--- config.mk ---
export PLATFORM = asap7
export DESIGN_NAME = tt_settle_timer
export DESIGN_NICKNAME = d
export VERILOG_FILES = /design/src/rtl/tt_settle_timer.sv
export SDC_FILE = /design/constraint.sdc
export NUM_CORES = 1
export LEC_CHECK = 0
export ABC_CLOCK_PERIOD_IN_PS = 110
export BUFFER_PORTS_ARGS = -buffer_cell BUFx2_ASAP7_75t_R
export CORE_AREA = 2 2 6.1 6.3
export CORNER = BC
export DETAILED_ROUTE_END_ITERATION = 10
export DIE_AREA = 0 0 8.1 8.3
export PLACE_DENSITY = 0.41
export SYNTH_ARGS = -nofsm -noshare
export SYNTH_HDL_FRONTEND = slang
export SYNTH_SLANG_ARGS = --single-unit
--- constraint.sdc ---
# times in ps, capacitances in fF
create_clock -name clk -period 110 [get_ports clk]
set_input_delay 22 -clock clk [delete_from_list [all_inputs] [get_ports clk]]
set_output_delay 22 -clock clk [all_outputs]
set_load 3 [all_outputs]
--- src/rtl/tt_settle_timer.sv ---
// -----------------------------------------------------------------------------
// tt_settle_timer
// 4-bit down-counter that paces how long a stimulus vector is held.
// Loading N makes expire rise after N further cycles (immediately for N=0),
// so loading SETTLE-1 yields a hold of exactly SETTLE cycles.
// Ports:
//   clk      - rising-edge clock
//   rst      - synchronous active-high reset (count -> 0)
//   load     - load load_val into the counter this edge
//   load_val - value to load
//   expire   - count has reached zero
// -----------------------------------------------------------------------------
module tt_settle_timer (
    input  logic       clk,
    input  logic       rst,
    input  logic       load,
    input  logic [3:0] load_val,
    output logic       expire
);

    logic [3:0] r_count;

    // Count register: load has priority, otherwise count down and stop at zero.
    always_ff @(posedge clk) begin
        if (rst) begin
            r_count <= 4'd0;
        end else if (load) begin
            r_count <= load_val;
        end else if (r_count != 4'd0) begin
            r_count <= r_count - 4'd1;
        end else begin
            r_count <= r_count;
        end
    end

    assign expire = (r_count == 4'd0);

endmodule

# Yosys cells after proc, flatten, opt, wreduce, memory -nomap -nowiden
# Cells that the tools add are included.
# Widths: inputs -> output; s select.
[totals] word_cells=7 output_inout_bits=1 inputBits=7 register_bits=4
[classes] mux=2 n_addsub=1 n_reduce_logical=3
[ops] cell="$mux 4" n=2
[ops] cell="$logic_not 4->1" n=1
[ops] cell="$reduce_bool 4->1" n=1
[ops] cell="$sub 4x1->4 const B" n=1
[ops] cell="$reduce_bool 2->1" n=1

# Logic depth before layout (Yosys ltp)
# Gate-level depths: netlist (run 1).
[depth] word_depth=3 ltp_mapped=3 ltp_nobuf=3

# Worst setup path after synthesis (run 1)
# OpenSTA, ideal clock, no wires.
[synth_path] path_type="register to register" from="reg r_count[0]" to="reg r_count[0]" required_time_ps=94.6 setup_ps=15.4 path_slack_ps=-7.4 t_arrival_ps=101.9 path_stages_with_launch=4 cell_sequence="DFFHQNx1 AND4x2 OR3x1 AOI21x1"
[synth_between] elab_chain_len=3 elab_cells_between_ends=5 cone_classes="add/sub (1); mux (2); reduce/logical (2)"
[synth_rtl] element="start, declared" line_no="21" text="logic [3:0] r_count;"
[synth_rtl] element="start signal, assigned" line_no="28" text="r_count <= load_val;"
[synth_rtl] element="start signal, assigned" line_no="30" text="r_count <= r_count - 4'd1;"
[synth_rtl] element="start signal, assigned" line_no="32" text="r_count <= r_count;"
[synth_rtl] element="$sub 4x1->4" line_no="30"
[synth_rtl] element="$mux 4" line_no="29" text="end else if (r_count != 4'd0) begin"
[synth_rtl] element="$mux 4" line_no="27" text="end else if (load) begin"
# Parallel ways exist; a longest one is shown, timed or not. The select of a mux whose other input is x is not followed.
# A chain may end at the register's enable or synchronous reset.

# Worst setup path after layout (run 1)
[layout_path] from="reg r_count[3]" to="out expire"
[layout_between] elab_chain_len=1
[layout_rtl] element="$logic_not 4->1" line_no="36" text="assign expire = (r_count == 4'd0);"
[layout_rtl] element="end, declared" line_no="18" text="output logic expire"
# Every way passes these cells.

==> impl_metrics.ini, run 1 <==
[setup_path]
path_class = reg2out
crit_chain = AND4x2 -> BUFx6f
cp-start-kind = flop
rr_startpoint = r_count[0]
cp_slowest_cell = DFFHQNx1
slowest_delay_ps = 41
critical_path_required_ps = 88
end_kind = primary output
worstPathArrival_ps = 112
cp_max_fo = 3
cp-startpoint = r_count[3]

[sta]
post-route-min-period_ps = 134
report.final.slew_viol_count = 0
fmax_mhz = 7450
post-route-period-util_pct = 122
layout_setup_ws_ps = -24.2
finalHoldViolations = 0
finalSetupViolCount = 5
worst_slew_pin_slew_ps = 28.6
tns_ps = -48.8
clock_skew_ps = 1.72
timing.hold.ws_ps = 6.43
rsz0062_at_grt = yes
maxSlewHeadroom_pct = 91.1

[job]
maxCapViolCount = 0

[clocking]
cts_buffer_depth = 2
clockRootBuffer = BUFx2
clock_latency_ps = 26
htree_num_levels = 1
hold_buffers = 0
cts_made_buffers = 3
path_clk_slew_ps = 9
numClockSinks = 4
tritoncts = done

[routing]
wl_per_cell_um = 0.971
viasPerCell = 3.77
first_iter_violations = 4
wl_m3_um = 28
vias = 264
drt-total-wl_um = 68
ant_nets = 0
drcViolationCount = 0
dr.pass1.iters = 2
wl_m4_um = 9
drt-m2-wl_um = 26

[grt]
grt_max_degree = 9
grt_pass1_vias = 266
grt_pass1_wl_um = 116
track_usage_pct = 1.47
gr-total-overflow = 0

[final_layout]
largestRegisters = r_count (4)
fill_cells = 86
final_core_util_pct = 33.5
layout-drive-gt1-share_pct = 55.0
synthToLayoutAreaGrowth_pct = 70.7
insertedDiodeCount = 0
largest_register_ffs = 4
regMostFlops = r_count
nets = 48
fin_cells = 70
fin_area_um2 = 5.42

[synth]
yosysWarnings = 1
syn_area_um2 = 3.18
ys_seq_elements = 4
synth_area_per_cell_um2 = 0.132
postSynthCellCount = 24
syn_nets = 31
synth_cell_type_count = 10
seq_area_frac_synth_pct = 36.7

[placed_design]
io_buffers = 7
dp_hpwl_um = 52.3
place_inst = 62
place_area_um2 = 4.68
globalplace.congestion = 0.471

[floorplanning]
rows = 15
dieArea_um2 = 67.2
die_y_um = 8.30
fp.coreArea_um2 = 16.2
start_util_pct = 19.6
io_pins = 8
die_x_um = 8.10

[worst_hold_path]
hold_class = in2reg
min_from = rst

[pwr]
power.leakage_nw = 3.06
ir_drop_mv = 6.01
p_per_area_nw_per_um2 = 35200

[status]
failed_checks = negative setup slack
status = complete, but fails checks
-- cell type report --
cell class | count | area, um^2 | area share (%)
inverter | 3 | 0.131 | 2.42
clock buffer | 4 | 0.292 | 5.38
multi-input combinational | 16 | 1.81 | 33.3
sequential | 4 | 1.18 | 21.8
tap | 30 | 0.875 | 16.1
timing repair buffer | 13 | 1.14 | 21.0
-- worst max-delay path: cells and delay by family (launching register included) --
family,cells,cell delay (ps)
DFF,1,41
and+or+nand+nor,1,30
buffers and inverters,1,14
-- path summary, 6_finish.rpt --
kind | slack [ps] | cells past startpoint | end
worst max register to register | -13 | 4 | r_count[1]
worst min register to register | 49 | 2 | r_count[3]
worst max-delay path | -24 | 2 | expire
worst min-delay path | 6 | 2 | r_count[3]
-- cells in the final DEF (no fill, tap or decap), drive strengths merged --
master and instances:
BUF 17, AOI21 5, DFFHQN 4, OR3 3
NAND2 3, INV 3, AND4 2, AND3 1
OA31 1, XOR2 1
-- cell families (layout without fill, tap and decap cells) --
logic type / count (synthesis) / after routing / share of synthesized area, %
XOR/XNOR: 1 / 1 / 5.05
flip-flops: 4 / 4 / 36.7
AO/OA/AOI/OAI: 6 / 6 / 25.2
buffers and inverters: 4 / 20 / 6.42
AND/OR/NAND/NOR: 9 / 9 / 26.6
-- synth_stat cells --
library cell | count | area [um^2]
AND4x2 | 2 | 0.233
OR3x1 | 3 | 0.262
AND3x1 | 1 | 0.0875
XOR2x2 | 1 | 0.160
DFFHQNx1 | 4 | 1.17
NAND2x1 | 3 | 0.262
INVx1 | 3 | 0.131
BUFx2 | 1 | 0.0729
AOI21x1 | 5 | 0.583
OA31x2 | 1 | 0.219
-- metrics by stage --
step / power (mW) / setup slack, ps
after floorplan: 0.0933 / -6.48
after global placement: 0.107 / -6.80
after detailed placement: 0.107 / -7.07
after CTS: 0.192 / -24.7
after global routing: 0.198 / -27.3
final: 0.191 / -24.2
-- power by group --
part | internal, mW | leakage (nW) | total, mW | switching, mW
clock network | 0.0475 | 0.174 | 0.0733 | 0.0259
logic | 0.0321 | 2.20 | 0.0544 | 0.0223
registers | 0.0606 | 0.685 | 0.0633 | 0.00269
-- layer usage --
layer  share of wire, %  global-route usage [%]
M7                    0                       0
M6                    0                       0
M5                  7.4                   0.622
M4                   13                    1.98
M3                   41                    2.37
M2                   38                    2.43
-- timing repair --
| action | 4_1_cts | 5_1_grt |
|---|---|---|
| pin swaps | 2 | 1 |
| setup buffers | 4 | 0 |
| gates resized for setup | 2 | 1 |
| endpoints found under the setup margin | 3 | 5 |
| cloned | 0 | 0 |
(Power assumes the default switching activity.)
==> run 2, diff against run 1 <==
--- a/config.mk
+++ b/config.mk
@@ -12,6 +12,7 @@
 export DETAILED_ROUTE_END_ITERATION = 10
 export DIE_AREA = 0 0 8.1 8.3
 export PLACE_DENSITY = 0.41
+export REMOVE_ABC_BUFFERS = 1
 export SYNTH_ARGS = -nofsm -noshare
 export SYNTH_HDL_FRONTEND = slang
 export SYNTH_SLANG_ARGS = --single-unit
==> run 2 against run 1 <==
The flow still finishes with violations (negative setup slack). Sequential share of layout area down 0.51 points. Non-clock buffer count up 2. Cell count increased by 1.4%. Combinational power increased by 8.1%. Cell area rose by 2.4%. First-iteration DRC count fell by 100%. Fmax rose by 2.3%. Critical path type unchanged. Critical endpoint unchanged. Largest cell class unchanged.
==> impl_metrics.ini, run 2 (synthesis results as in run 1) <==
[status]
status = complete, but fails checks
failed_checks = negative setup slack

[worst_hold_path]
hold_class = in2reg
min_from = rst
min_path_cells = 2
min_to = r_count[3]

[clocking]
cts_made_buffers = 3
numClockSinks = 4
path_clk_slew_ps = 8
cts_buffer_depth = 2
clockRootBuffer = BUFx2
htree_num_levels = 1
tritoncts = done
hold_buffers = 0
clock_latency_ps = 26

[final_layout]
regMostFlops = r_count
synthToLayoutAreaGrowth_pct = 74.8
insertedDiodeCount = 0
nets = 50
mostFrequentLayoutCell = BUFx2
fin_area_um2 = 5.55
fill_cells = 82
largest_register_ffs = 4
layout-drive-gt1-share_pct = 56.1
largestRegisters = r_count (4)
layout_common_cells = BUFx2, BUFx3, AOI21x1
fin_cells = 71
final_core_util_pct = 34.3

[routing]
viasPerCell = 4.06
ant_nets = 0
vias = 288
dr.pass1.iters = 1
drt-total-wl_um = 74
drcViolationCount = 0
wl_per_cell_um = 1.04
first_iter_violations = 0

[setup_path]
end_kind = primary output
critical_path_required_ps = 88
cp-start-kind = flop
ff2ff_path_depth = 5
rr_startpoint = r_count[0]
cp_max_fo = 2
worstPathArrival_ps = 109
rr_endpoint = r_count[1]
path_class = reg2out
r2r_slack_ps = -20

[floorplanning]
die_y_um = 8.30
fp.coreArea_um2 = 16.2
rows = 15
start_util_pct = 19.6
dieArea_um2 = 67.2
die_x_um = 8.10
io_pins = 8

[pwr]
switching_share_pct = 26.9
p_int_mw = 0.132
power_frac_comb_pct = 32.6
fin_total_pwr_mw = 0.180
ir_drop_mv = 5.89
p_clk_share_pct = 32.4
seqPwrFrac_pct = 35.0
p_sw_mw = 0.0486
p_per_area_nw_per_um2 = 32500
power.leakage_nw = 3.31

[sta]
post-route-period-util_pct = 119
maxSlewHeadroom_pct = 91.2
finalHoldViolations = 0
layout_setup_ws_ps = -21.2
finalSetupViolCount = 5
worst_slew_pin_slew_ps = 28.1
post-route-min-period_ps = 131
report.final.slew_viol_count = 0
timing.hold.ws_ps = 7.85
tns_ps = -65.6
fmax_mhz = 7620
clock_skew_ps = 1.20
rsz0062_at_grt = yes

[placed_design]
globalplace.congestion = 0.470
dp_slack_ps = -9.58
dp_hpwl_um = 57.4
place_inst = 62
place_area_um2 = 4.67
io_buffers = 7

[grt]
gr-total-overflow = 0
grt_max_degree = 9
grt_pass1_vias = 269
track_usage_pct = 1.58
grt_pass1_wl_um = 120

[job]
maxCapViolCount = 0
==> run 2: layout make-up <==
cell class                      count  area, um^2  area share, %
Sequential cell                     4        1.18           21.3
Timing Repair Buffer               15        1.34           24.1
Multi-Input combinational cell     16        1.81           32.5
Clock buffer                        3       0.219           3.94
Inverter                            3       0.131           2.36
Tap cell                           30       0.875           15.7
==> run 2: repair_timing <==
action                     CTS  global route
pin swaps                    4             8
setup endpoints to repair    3             5
setup buffers                5             1
resized for setup            3             2
==> run 2: how the worst max path moves through the flow <==
stage	from	endpoint	slack, ps
floorplan	r_count[0]	r_count[1]	-7
finish	r_count[2]	expire	-21
global placement	r_count[0]	expire	-8
CTS	r_count[2]	expire	-21
global route	r_count[2]	expire	-23
detailed placement	r_count[0]	expire	-10
==> run 2: worst max-delay path, cell delays in order (launching register included) <==
cell	delay, ps
DFFHQNx1	39
AND4x2	30
BUFx6f	14
==> run 2: layer usage <==
metal	wire [um]	vias up	track usage (%)
M1	-	117	-
M2	24	147	2.27
M3	34	18	2.55
M4	11	6	2.52
M5	3	0	0.622
M6	0	0	0
M7	0	-	0
==> run 2: power groups by stage <==
stage | Combinational [mW] | Clock (mW) | Sequential (mW)
after floorplan | 0.0235 | 0 | 0.0669
after global placement | 0.0393 | 0 | 0.0670
after detailed placement | 0.0394 | 0 | 0.0672
after CTS | 0.0556 | 0.0589 | 0.0630
after global routing | 0.0613 | 0.0626 | 0.0632
final | 0.0588 | 0.0585 | 0.0631
==> run 3, diff against run 2 <==
--- a/config.mk
+++ b/config.mk
@@ -7,10 +7,10 @@
 export LEC_CHECK = 0
 export ABC_CLOCK_PERIOD_IN_PS = 110
 export BUFFER_PORTS_ARGS = -buffer_cell BUFx2_ASAP7_75t_R
-export CORE_AREA = 2 2 6.1 6.3
+export CORE_AREA = 1 1 5.1 5.3
 export CORNER = BC
 export DETAILED_ROUTE_END_ITERATION = 10
-export DIE_AREA = 0 0 8.1 8.3
+export DIE_AREA = 0 0 6.1 6.3
 export PLACE_DENSITY = 0.41
 export REMOVE_ABC_BUFFERS = 1
 export SYNTH_ARGS = -nofsm -noshare
==> run 3 against run 2 <==
The flow still finishes with violations (negative setup slack). Combinational power fell by 5.3%. Via count is 8.7% lower. Worst setup slack gained 1.5 ps. Die area down 43%. Critical path depth stayed put. Core utilization down 1.3 points. Register-to-register slack gained 9.5 ps. Non-clock buffer count is 1 lower. Clock power decreased by 1%. Count of clock-buffer cells in the layout stayed put. Sequential share of layout area is 0.51 points higher. Critical path type unchanged. Critical endpoint unchanged. Largest cell class unchanged.
==> impl_metrics.ini, run 3 (synthesis results as in run 1) <==
[sta]
worst_slew_pin_slew_ps = 27.1
report.final.slew_viol_count = 0
timing.hold.ws_ps = 7.53
finalSetupViolCount = 5
maxSlewHeadroom_pct = 91.5
clock_skew_ps = 0.738
finalHoldViolations = 0
tns_ps = -37.4
fmax_mhz = 7710
rsz0062_at_grt = yes
post-route-period-util_pct = 118
layout_setup_ws_ps = -19.7
post-route-min-period_ps = 130

[final_layout]
largestRegisters = r_count (4)
largest_register_ffs = 4
regMostFlops = r_count
nets = 49
layout_common_cells = BUFx2, BUFx3, AOI21x1
mostFrequentLayoutCell = BUFx2
synthToLayoutAreaGrowth_pct = 70.7
layout-drive-gt1-share_pct = 57.5
insertedDiodeCount = 0
final_core_util_pct = 33.1
fin_area_um2 = 5.42

[grt]
track_usage_pct = 2.44
grt_pass1_vias = 284
gr-total-overflow = 0
grt_max_degree = 9
grt_pass1_wl_um = 107

[pwr]
p_per_area_nw_per_um2 = 32600
ir_drop_mv = 7.83
fin_total_pwr_mw = 0.177
power.leakage_nw = 3.12

[setup_path]
rr_startpoint = r_count[0]
cp-startpoint = r_count[0]
end_kind = primary output
critical_path_required_ps = 88
cp_max_fo = 2
path_class = reg2out
cp-start-kind = flop
worstPathArrival_ps = 108

[routing]
drt-total-wl_um = 63
first_iter_violations = 4
viasPerCell = 3.76
vias = 263
wl_per_cell_um = 0.900
drcViolationCount = 0
dr.pass1.iters = 2
ant_nets = 0

[status]
failed_checks = negative setup slack
status = complete, but fails checks

[clocking]
clock_latency_ps = 25
htree_num_levels = 1
cts_buffer_depth = 2
path_clk_slew_ps = 7
clockRootBuffer = BUFx2
hold_buffers = 0
numClockSinks = 4
tritoncts = done
cts_made_buffers = 3

[floorplanning]
dieArea_um2 = 38.4
rows = 15
fp.coreArea_um2 = 16.4
die_x_um = 6.10
die_y_um = 6.30
io_pins = 8
start_util_pct = 19.4

[placed_design]
io_buffers = 7
place_area_um2 = 4.67
globalplace.congestion = 0.457
dp_hpwl_um = 50.5

[worst_hold_path]
hold_class = in2reg
min_from = rst

[job]
maxCapViolCount = 0
run 3: final timing paths:
| path | end | slack (ps) | depth (start not counted) |
|---|---|---|---|
| worst max-delay path | expire | -20 | 2 |
| worst min-delay path | r_count[1] | 8 | 2 |
| worst max register to register | r_count[1] | -11 | 4 |
| worst min register to register | r_count[3] | 60 | 3 |
run 3: per-layer routing:
layer | track usage, % | wire length [um] | vias to the layer above
M1 | - | - | 115
M2 | 3.98 | 23 | 130
M3 | 4.48 | 30 | 13
M4 | 2.29 | 5 | 5
M5 | 1.41 | 4 | 0
M6 | 0 | 0 | 0
M7 | 0 | 0 | -
run 3: per-stage QoR:
step	cells	worst slack, ps
floorplan	23	-7.31
global placement	62	-7.84
detailed placement	62	-9.69
CTS	70	-19.4
global route	70	-22.3
finish	70	-19.7
run 3: what timing repair did:
action,4_1_cts,5_1_grt
setup buffers,5,0
gates resized for setup,3,1
setup endpoints to repair,3,5
pin swaps,4,0
cloned,0,0
run 3: worst max-delay path, stage by stage, from the launching register on:
cell,delay (ps)
DFFHQNx2,40
AND4x2,28
BUFx6f,14
run 3: layout make-up:
cell class / instances / area [um^2]
Tap cell: 30 / 0.875
Timing Repair Buffer: 14 / 1.20
Fill cell: 87 / 11.0
Sequential cell: 4 / 1.18
Multi-Input combinational cell: 16 / 1.81
Inverter: 3 / 0.146
Clock buffer: 3 / 0.219
run 3: where the power goes:
| group | switching [mW] | internal, mW | leakage, nW |
|---|---|---|---|
| combinational | 0.0232 | 0.0325 | 2.31 |
| sequential | 0.00226 | 0.0608 | 0.685 |
| clock | 0.0220 | 0.0359 | 0.130 |
| total | 0.0475 | 0.129 | 3.12 |
